## src/rtl/shift_arb_ctrl_pkg.sv

```systemverilog
// shift_arb_ctrl_pkg: FSM state encoding and requester indices shared by the shift/arbiter slice.
package shift_arb_ctrl_pkg;
    typedef enum logic [1:0] {IDLE, SHIFT, DONE} state_t;
    localparam logic REQ0 = 1'b0;
    localparam logic REQ1 = 1'b1;
endpackage

```

## src/rtl/shift_arb_ctrl_shift_chain.sv

```systemverilog
// shift_chain: parallel-load left shift register, MSB out, zero fill.
module shift_chain #(
    parameter int WIDTH = 8
) (
    input  logic             clock,
    input  logic             clear,
    input  logic             load,
    input  logic             shift,
    input  logic [WIDTH-1:0] din,
    output logic             msb
);
    logic [WIDTH-1:0] chain;
    always_ff @(posedge clock) begin
        if (!clear) chain <= '0;
        else if (load) chain <= din;
        else if (shift) chain <= {chain[WIDTH-2:0], 1'b0};
    end
    assign msb = chain[WIDTH-1];
endmodule

```

## src/rtl/shift_arb_ctrl.sv

```systemverilog
// shift_arb_ctrl: round-robin arbiter of two requesters feeding one MSB-first serial stream.
module shift_arb_ctrl
    import shift_arb_ctrl_pkg::*;
#(
    parameter int WIDTH = 8
) (
    input  logic             clock,
    input  logic             clear,
    input  logic [1:0]       req,
    input  logic [WIDTH-1:0] data0,
    input  logic [WIDTH-1:0] data1,
    output logic [1:0]       ack,
    output logic             sout,
    output logic             sout_valid,
    input  logic             sout_ready,
    output logic             done,
    output logic             done_id,
    output logic             busy
);
    localparam int CW = $clog2(WIDTH);
    localparam logic [CW-1:0] LAST = CW'(WIDTH - 1);
    state_t state;
    logic [CW-1:0] cnt;
    logic owner, prio, grant, load, shift, msb;
    // prio names the requester that wins a tie; it becomes the loser of the last word
    assign grant = (req == 2'b11) ? prio : (req[REQ1] ? REQ1 : REQ0);
    assign load = (state == IDLE) && (req != 2'b00);
    assign shift = (state == SHIFT) && sout_ready;
    assign sout = sout_valid & msb;
    shift_chain #(.WIDTH(WIDTH)) u_chain (
        .clock(clock),
        .clear(clear),
        .load(load),
        .shift(shift),
        .din(grant ? data1 : data0),
        .msb(msb)
    );
    always_ff @(posedge clock) begin
        if (!clear) begin
            state <= IDLE;
            cnt <= '0;
            owner <= REQ0;
            prio <= REQ0;
            ack <= 2'b00;
            sout_valid <= 1'b0;
            done <= 1'b0;
            done_id <= 1'b0;
            busy <= 1'b0;
        end else begin
            ack <= 2'b00;
            done <= 1'b0;
            case (state)
                IDLE: if (load) begin
                    state <= SHIFT;
                    cnt <= '0;
                    owner <= grant;
                    ack <= grant ? 2'b10 : 2'b01;
                    sout_valid <= 1'b1;
                    busy <= 1'b1;
                end
                SHIFT: if (shift) begin
                    cnt <= (cnt == LAST) ? cnt : cnt + 1'b1;
                    if (cnt == LAST) begin
                        state <= DONE;
                        sout_valid <= 1'b0;
                        done <= 1'b1;
                        done_id <= owner;
                    end
                end
                DONE: begin
                    state <= IDLE;
                    prio <= ~owner;
                    busy <= 1'b0;
                end
                default: state <= IDLE;
            endcase
        end
    end
endmodule

```

## config.mk

```make
export PLATFORM = asap7
export DESIGN_NAME = shift_arb_ctrl
export DESIGN_NICKNAME = d
export VERILOG_FILES = /design/src/rtl/shift_arb_ctrl_pkg.sv /design/src/rtl/shift_arb_ctrl_shift_chain.sv /design/src/rtl/shift_arb_ctrl.sv
export SDC_FILE = /design/constraint.sdc
export NUM_CORES = 1
export LEC_CHECK = 0
export BUFFER_PORTS_ARGS = -buffer_cell BUFx2_ASAP7_75t_R
export CAP_MARGIN = 20
export CORE_ASPECT_RATIO = 0.8
export CORE_UTILIZATION = 42
export CORNER = TC
export CTS_CLUSTER_SIZE = 25
export DETAILED_ROUTE_END_ITERATION = 10
export GPL_TIMING_DRIVEN = 0
export PLACE_DENSITY = 0.66
export SLEW_MARGIN = 20
export SYNTH_ARGS = -nofsm -noshare
export SYNTH_HDL_FRONTEND = slang
export SYNTH_SLANG_ARGS = --single-unit
export TNS_END_PERCENT = 10
```

## constraint.sdc

```tcl
# times in ps, capacitances in fF
create_clock -name clock -period 320 [get_ports clock]
set_clock_uncertainty 20 [all_clocks]
set_input_delay 48 -clock clock [delete_from_list [all_inputs] [get_ports clock]]
set_output_delay 48 -clock clock [all_outputs]
set_load 2 [all_outputs]
```

==> metrics.txt, run 1 <==
status=finished clean; Die Area=66.4 um2; first-pass GRT wire length=501 um; critical path class=flop to flop; Die Span X=8.86 um; Filler Cell Count=209; Final Instance Count excl. Fillers=197; nets=179; top-area cell type share of the netlist area=roughly two fifths; max-cap violation count=0; top cells by area, synth=DFFHQNx1 (39%), AND3x1 (11%), OA21x2 (7.7%), AO221x2 (6.1%), AO21x1 (5.5%); cell taking the most area after synthesis=DFFHQNx1; initial drt markers=27; Die Span Y=~7.5 um; Compound-Gate Fraction of Synth Area=28.0%; Inserted Diodes=0; Tmin final=243 ps; distinct cell type count of the synthesized netlist=23; io pins=28; vias in the first global route=1139; clock tree from TritonCTS=built; register area share after synthesis=38.7%; hold_buf cts=0; RSZ-0062 raised after global routing=no; Final Max Slew Viols=0; Sink Count=21; Final Hold Fails=0; clock buffer depth=2; xor/xnor share of the synthesized area=0%; Slew HR=between 70 and 80%; final core occ=52.5%; CP Launch Type=flop; Core Footprint=36.7 um2; simple-gate share of the synthesized area=22.3%; Core Rows=20; vias per inst=6.16; main flop type after synthesis=DFFHQNx1; starting density of the core=43.1%; synthesized-area fraction occupied by adder cells=0%; Worst-Margin Slew=between 70 and 80 ps; post-CTS resize count=0; Leak Pwr=around 0.017 uW; drt pass-1 iters=4; H-tree levels=1; Avg WL per Cell=roughly 1.5 um; GPL Wtd Cong=0.464; Max VDD drop=2.93 mV; Final Setup Violations=0; Tot GR Track Use=5.85%; WP data arrival=about 260 ps; top-count cell post-synth=DFFHQNx1; GRT overflow=0; crit path capture type=flop; Hold Path Class=primary input to flop; cells after synthesis=127; post-DP HPWL=227 um; worst skew pair latency=between 40 and 50 ps; largest family of logic cells by synthesized area=compound AO/OA/AOI/OAI gates; #FFs+latches synth=21; Worst Path Required=338 ps; average size of a mapped cell=between 0.1 and 0.15 um2; Pwr Density=8850 mW/mm2; Routed Antenna Nets=0; DRC viols=0; Async SR Flop Fraction=0%; Post-CTS Setup Inserts=0; DP Cell Count=between 150 and 200; syn nets=approximately 150; TritonCTS buffer count=3; clock slew at reported path FFs=39 ps; crit share post-route=75.8%; Ys Warns=1; CP Max Fanout=6; synthesized cell area=15.8 um2; port buffer count=26; vias post-DR=1214; max frequency=4.12 GHz; share of post-route cells with drive strength above 1=approximately 43%; pin count of the biggest net entering global routing=13; Area growth, synth to finish=22.0%; setup_tns=0 ps; top cells by count, synth=DFFHQNx1 (21), INVx1 (20), AND3x1 (19), OA21x2 (12), AO21x1 (10); Clock Root Buffer=BUFx2; WL final=297 um
-- metrics by stage --
step           hold WS, ps  setup slack, ps  instance area (um2)  total power [uW]
4_1_cts               19.6             77.1                 19.3               172
2_1_floorplan         47.0             82.7                 15.8               118
6_report              20.9             77.4                 19.3               171
5_1_grt               17.4             70.7                 19.3               176
3_3_place_gp          48.3             79.0                 18.9               126
3_5_place_dp          49.5             77.6                 18.9               127
-- flip-flops by register name (all words and copies together), names as in the netlist --
signal and flops:
sout_valid 1, prio 1, busy 1, done_id 1, u_chain.chain 8, cnt 3
state 2, owner 1, ack 2, done 1
-- worst paths after layout --
path,startpoint,endpoint,slack (ps),cells past startpoint
max,cnt[1],done_id,77,5
min,req[1],ack[0],21,3
max reg2reg,cnt[1],done_id,77,5
min reg2reg,owner,prio,45,1
-- cells by family after synthesis --
kind of cell	after synthesis
AOI/OAI and AO/OA	39
and+or+nand+nor	39
buffers and inverters	28
DFF	21
-- worst max-delay path, cell delays in order, from the launching register on --
cell and delay, ps:
DFFHQNx1 71, OR2x2 32, OR5x1 50, BUFx6f 23
NAND2x1 10, OA211x2 27
-- metal layers --
metal | vias to the layer above | wire, um | global-route usage, %
M3 | 76 | 128 | 10.2
M7 | - | 0 | 0
M1 | 498 | - | -
M5 | 0 | 13 | 2.06
M2 | 621 | 125 | 14.2
M6 | 0 | 0 | 0
M4 | 19 | 30 | 2.45
-- power by group --
group	internal [uW]	switching [uW]
combinational	19.4	17.9
sequential	83.8	2.17
clock	22.8	24.7
-- layout make-up --
cell class / count / area [um2] / area share (%)
Inverter: 21 / 0.933 / 4.83
Sequential cell: 21 / 6.12 / 31.7
Timing Repair Buffer: 26 / 1.90 / 9.82
Clock buffer: 4 / 0.423 / 2.19
Buffer: 7 / 0.802 / 4.15
Multi-Input combinational cell: 78 / 7.96 / 41.2
Tap cell: 40 / 1.17 / 6.04
-- cell usage in the layout, fill, tap and decap left out, types with 2 or more instances in the layout --
cell	instances
AO21x1	10
NAND2x1	5
BUFx6f	4
AO221x2	6
OAI21x1	3
OA21x2	12
BUFx2	32
DFFHQNx1	21
AND2x2	3
OA211x2	5
AND3x1	19
NOR2x1	5
OR2x2	2
INVx1	20
No activity file was read; power rests on OpenSTA's default activity.
==> run 2: changes to the inputs <==
--- a/config.mk
+++ b/config.mk
@@ -13,7 +13,7 @@
 export CTS_CLUSTER_SIZE = 25
 export DETAILED_ROUTE_END_ITERATION = 10
 export GPL_TIMING_DRIVEN = 0
-export PLACE_DENSITY = 0.66
+export PLACE_DENSITY = 0.68
 export SLEW_MARGIN = 20
 export SYNTH_ARGS = -nofsm -noshare
 export SYNTH_HDL_FRONTEND = slang
==> constraint.sdc (replaced) <==
# times in ps, capacitances in fF
create_clock -name clock -period 220 [get_ports clock]
set_clock_uncertainty 20 [all_clocks]
set_input_delay 33 -clock clock [delete_from_list [all_inputs] [get_ports clock]]
set_output_delay 33 -clock clock [all_outputs]
set_load 2 [all_outputs]
==> run 2 against run 1 <==
Effect of this change: the run now ends with setup timing unresolved; first-iteration DRC count down 56%; global-route usage up 0.29 points; die area unchanged; hold slack worse by 16 ps; non-clock buffer count up 10; cell count up 5.1%; wire length up 3.4%; setup slack worse by 83 ps; count of clock-buffer cells in the layout unchanged; cell area up 5.8%; power up 49%; register-to-register slack worse by 83 ps; critical path type unchanged; largest cell class unchanged; highest routed layer unchanged.
==> metrics.txt, run 2 (synthesis gave the netlist of run 1 again) <==
status=complete, but fails checks; violated checks=setup timing; share of post-route cells with drive strength above 1=48.5% (+5.8 points); Leak Pwr=0.0186 uW (+13%); switching pwr=67.1 uW (+50%); RSZ-0062 raised after global routing=yes; Worst Path Required=240 ps (-98 ps); crit share post-route=102% (+27 points); Final Hold Fails=0 (unchanged); switch share=26.4% (+0.21 points); worst-case reg-to-reg path depth=6 (+1); vias post-DR=1277 (+5.2%); critical path class=flop to flop; Die Span X=8.86 um (unchanged); TritonCTS buffer count=3 (unchanged); hold_buf cts=0 (unchanged); critical-path cell with the highest stage delay=DFFHQNx1; initial drt markers=12 (-56%); Seq pwr share=49.3% (-1.1 points); pin count of the biggest net entering global routing=13 (unchanged); nets=189 (+5.6%); Crit path top cell by count=BUFx6f; commonest non-fill, non-tap cells in the layout=BUFx2 (32), DFFHQNx1 (21), INVx1 (19), AND3x1 (18), OA21x2 (12); critical path cell sequence=BUFx6f > OA21x2 > NAND2x2 > BUFx6f > AND3x1 > AO221x2; post-DP HPWL=234 um (+3.0%); clock tree from TritonCTS=built; Pwr Density=12400 mW/mm2 (+40%); CP Max Fanout=8 (+2); Core Rows=20 (unchanged); max frequency=4.44 GHz (+7.6%); max FFs per register=8 (unchanged); Int Pwr=187 uW (+48%); GRT overflow=0 (unchanged); Largest delay share family, worst path=flip-flops; Slew HR=83.5% (+7.5 points); Reg area=6.12 um2 (unchanged); Sink Count=21 (unchanged); CP Launch Type=flop; clock slew at reported path FFs=39 ps (about the same); io pins=28 (unchanged); Crit Reg-Reg Startpoint=state[0]; commonest non-fill, non-tap cell in the layout=BUFx2; H-tree levels=1 (unchanged); WP data arrival=245 ps (-16 ps); cell area after placement=18.9 um2 (unchanged); Area growth, synth to finish=29.1%; Tmin final=225 ps (-17.2 ps); min-delay src=req[1]; fin area=20.4 um2 (+5.8%); Hold Path Stages=3 (unchanged); area occupied by multi-input gates=8.09 um2 (+1.6%); Hold Path Class=primary input to flop; Die Area=66.4 um2 (unchanged); Die Span Y=7.49 um (unchanged); starting density of the core=43.1% (unchanged); Inserted Diodes=0 (unchanged); largest register by flop count=u_chain.chain; DRC viols=0 (unchanged); Final Max Slew Viols=0 (unchanged); GPL Wtd Cong=0.459 (-1.2%); Design Power=254 uW (+49%); worst skew pair latency=49 ps (about the same); Comb pwr share=23.4% (+1.6 points); crit path capture type=flop; Largest regs=u_chain.chain (8), cnt (3); Buf/Inv on CP=2 (+1); max-cap violation count=0 (unchanged); port buffer count=26 (unchanged); Reg2Reg Capture Point=u_chain.chain[2]; vias per inst=6.17 (+0.11%); Min-Delay Endpoint=ack[0]; clock buffer depth=2 (unchanged); clock share of power=27.3% (-0.5 points); Core Footprint=36.7 um2 (unchanged); Worst-Margin Slew=52.7 ps (-23.9 ps); slowest stage delay, CP=59 ps (-12 ps); Avg WL per Cell=1.48 um (-1.6%); setup_tns=-42.5 ps (-42.5 ps); first-pass GRT wire length=520 um (+3.8%); vias in the first global route=1264 (+11%); Setup WS post-layout=-5.47 ps (-82.8 ps); Tot GR Track Use=6.14% (+0.29 points); reg2reg setup slack=-5 ps (-83 ps); Routed Antenna Nets=0 (unchanged); Final Setup Violations=10 (+10); WL final=307 um (+3.4%); Filler Cell Count=186 (-11%); Clock Root Buffer=BUFx2; Max VDD drop=3.26 mV (+11%); drt pass-1 iters=2 (-2); stages on the worst setup path=6 (+1)
==> run 2: what timing repair did <==
| item | 4_1_cts | 5_1_grt |
|---|---|---|
| pin swaps | 2 | 3 |
| setup endpoints to repair | 14 | 16 |
| resized for setup | 5 | 3 |
| setup buffers | 8 | 2 |
==> run 2: layout make-up <==
class | count | area share, %
multi-input cells | 78 | 39.6
plain buffers | 7 | 3.93
inverters | 21 | 4.71
clock buffers | 4 | 2.07
flip-flops and latches | 21 | 30.0
repair buffers | 36 | 14.0
well taps | 40 | 5.71
==> run 2: worst max-delay path by stage <==
stage,to,from
after floorplan,done_id,cnt[1]
after global placement,done_id,cnt[1]
after detailed placement,done_id,cnt[1]
after CTS,u_chain.chain[3],state[0]
after global routing,u_chain.chain[3],state[0]
final,u_chain.chain[2],state[0]
==> run 2: routing by layer <==
layer,track usage (%),routed length [um],up-vias,share of wire [%]
M5,2.77,17,0,5.5
M6,0,0,0,0
M3,12.0,141,70,46
M4,2.83,26,20,8.5
M1,-,-,518,-
M7,0,0,-,0
M2,12.5,121,669,39
==> run 2: stage by stage <==
| step | util [%] | hold slack [ps] | setup slack (ps) | std cells |
|---|---|---|---|---|
| 5_1_grt | 55.6 | 3.64 | -11.8 | 207 |
| 6_report | 55.6 | 5.18 | -5.47 | 207 |
| 3_3_place_gp | 51.4 | 48.7 | -16.9 | 193 |
| 4_1_cts | 54.9 | 4.95 | -8.95 | 205 |
| 2_1_floorplan | - | 37.5 | -13.3 | 127 |
| 3_5_place_dp | 51.4 | 50.4 | -18.2 | 193 |
==> run 2: worst min-delay path, cell delays in order <==
cell,delay (ps)
BUFx2,17
INVx2,17
OA21x2,27
==> run 2: power groups by stage <==
stage / Sequential, uW / Combinational (uW) / Clock (uW)
floorplan: 130 / 41.5 / 0
global placement: 130 / 53.6 / 0
detailed placement: 130 / 54.4 / 0
CTS: 125 / 58.0 / 70.0
global route: 125 / 62.1 / 73.1
finish: 125 / 59.4 / 69.4
==> run 3: changes to the inputs <==
--- a/config.mk
+++ b/config.mk
@@ -8,6 +8,7 @@
 export BUFFER_PORTS_ARGS = -buffer_cell BUFx2_ASAP7_75t_R
 export CAP_MARGIN = 20
 export CORE_ASPECT_RATIO = 0.8
+export CORE_MARGIN = 2
 export CORE_UTILIZATION = 42
 export CORNER = TC
 export CTS_CLUSTER_SIZE = 25
==> run 3 against run 2 <==
Effect of this change: the flow still finishes with violations (setup timing); global-route usage shrank 2.0 points; utilization increased by 2.8 points; non-clock buffer count did not move; maximum frequency is 1.7% lower; highest routed layer unchanged.
==> metrics.txt, run 3 (synthesis gave the netlist of run 1 again) <==
Die Area=103 um2 (+55%); Core Rows=19 (-5.0%); min-delay src=req[1]; TritonCTS buffer count=3 (unchanged); Area growth, synth to finish=28.9%; Worst-Margin Slew=49.6 ps (-3.06 ps); clock tree from TritonCTS=built; max frequency=4.36 GHz (-1.7%); commonest non-fill, non-tap cell in the layout=BUFx2; post-DP HPWL=257 um (+9.8%); worst-case reg-to-reg path depth=6 (unchanged); Final Hold Fails=0 (unchanged); worst skew pair latency=48 ps (about the same); starting density of the core=45.3% (+2.3 points); first-pass GRT wire length=560 um (+7.7%); GRT overflow=0 (unchanged); Clock Root Buffer=BUFx2; Core Footprint=34.9 um2 (-5.0%); Hold Path Stages=3 (unchanged); WL final=338 um (+10%); crit share post-route=104% (+1.8 points); critical path class=flop to flop; crit path capture type=flop; Inserted Diodes=0 (unchanged); WP data arrival=249 ps (+4 ps); Sink Count=21 (unchanged); Final Max Slew Viols=0 (unchanged); Die Span Y=9.49 um (+27%); Final Hold Slack=6.29 ps (+1.11 ps); clock buffer depth=2 (unchanged); port buffer count=26 (unchanged); Slew HR=84.5% (+0.96 points); Pwr Density=12500 mW/mm2 (+0.73%); fin area=20.4 um2 (-0.21%); Worst Path Required=240 ps (about the same); DRC viols=0 (unchanged); Setup WS post-layout=-9.48 ps (-4.01 ps); Hold Path Class=primary input to flop; M3 Wirelength=149 um (+5.7%); Max VDD drop=4.22 mV (+30%); Tmin final=229 ps (+4.01 ps); Routed Antenna Nets=0 (unchanged); status=complete, but fails checks; largest register by flop count=u_chain.chain; M4 wire len=28 um (+7.7%); share of post-route cells with drive strength above 1=48.5% (unchanged); max FFs per register=8 (unchanged); Die Span X=10.9 um (+23%); clock slew at reported path FFs=39 ps (about the same); io pins=28 (unchanged); GPL Wtd Cong=0.490 (+6.8%); initial drt markers=43 (+31); vias post-DR=1224 (-4.2%); vias in the first global route=1246 (-1.4%); drt pass-1 iters=2 (unchanged); WL M2=140 um (+16%); RSZ-0062 raised after global routing=yes; vias per inst=5.97 (-3.2%); Tot GR Track Use=4.10% (-2.0 points); violated checks=setup timing; max-cap violation count=0 (unchanged); reg2reg setup slack=-9 ps (-4 ps); Crit Reg-Reg Startpoint=state[0]; H-tree levels=1 (unchanged); cell area after placement=18.8 um2 (-0.31%); CP Max Fanout=8 (unchanged); CP Launch Type=flop; Final Setup Violations=10 (unchanged); Reg2Reg Capture Point=u_chain.chain[2]; setup_tns=-67.6 ps (-25.1 ps); final core occ=58.4% (+2.8 points); commonest non-fill, non-tap cells in the layout=BUFx2 (32), DFFHQNx1 (21), INVx1 (19), AND3x1 (18), OA21x2 (12); nets=189 (unchanged); Leak Pwr=0.0184 uW (-0.78%); Avg WL per Cell=1.65 um (+11%); Largest regs=u_chain.chain (8), cnt (3); Min-Delay Endpoint=ack[0]; pin count of the biggest net entering global routing=13 (unchanged)
[run 3: area by class of cell]
class	instances	area [um2]
well taps	38	1.11
inverters	21	0.948
plain buffers	7	0.802
flip-flops and latches	21	6.12
fillers	206	14.5
clock buffers	4	0.423
repair buffers	36	2.83
multi-input cells	78	8.15
[run 3: worst max path at each step]
stage / startpoint / endpoint / cells past startpoint
2_1_floorplan: cnt[1] / done_id / 5
3_3_place_gp: cnt[1] / done_id / 5
3_5_place_dp: cnt[1] / done_id / 5
4_1_cts: state[0] / u_chain.chain[5] / 6
5_1_grt: state[0] / u_chain.chain[2] / 6
6_report: state[0] / u_chain.chain[2] / 6
[run 3: repair_timing]
item                                    4_1_cts  5_1_grt
resized for setup                             5        1
cloned                                        0        1
setup buffers                                 8        1
endpoints found under the setup margin       13       13
hold buffers                                  0        0
pin swaps                                     3        1
endpoints found under the hold margin         0        0
[run 3: power by group]
part | switching (uW) | internal (uW)
logic | 27.6 | 32.7
registers | 3.25 | 122
clock network | 36.6 | 33.1
total | 67.4 | 188
[run 3: layer usage]
metal,vias up,GRT usage (%),part of all wire [%]
M1,518,-,-
M2,622,8.69,41
M3,61,7.84,44
M4,23,2.12,8.3
M5,0,1.27,5.6
M6,0,0,0
M7,-,0,0
[run 3: worst max-delay path, cell delays in order (launching register included)]
cell and delay (ps):
DFFHQNx1 59, BUFx6f 24, OA21x2 23, NAND2x2 18, BUFx3 24, AND3x1 24, AO221x2 28
[run 3: per-stage QoR]
| step | power (uW) | setup slack (ps) | instances |
|---|---|---|---|
| after floorplan | 171 | -13.3 | 127 |
| after global placement | 184 | -17.1 | 191 |
| after detailed placement | 185 | -19.2 | 191 |
| after CTS | 254 | -8.14 | 203 |
| after global routing | 263 | -15.5 | 205 |
| final | 255 | -9.48 | 205 |
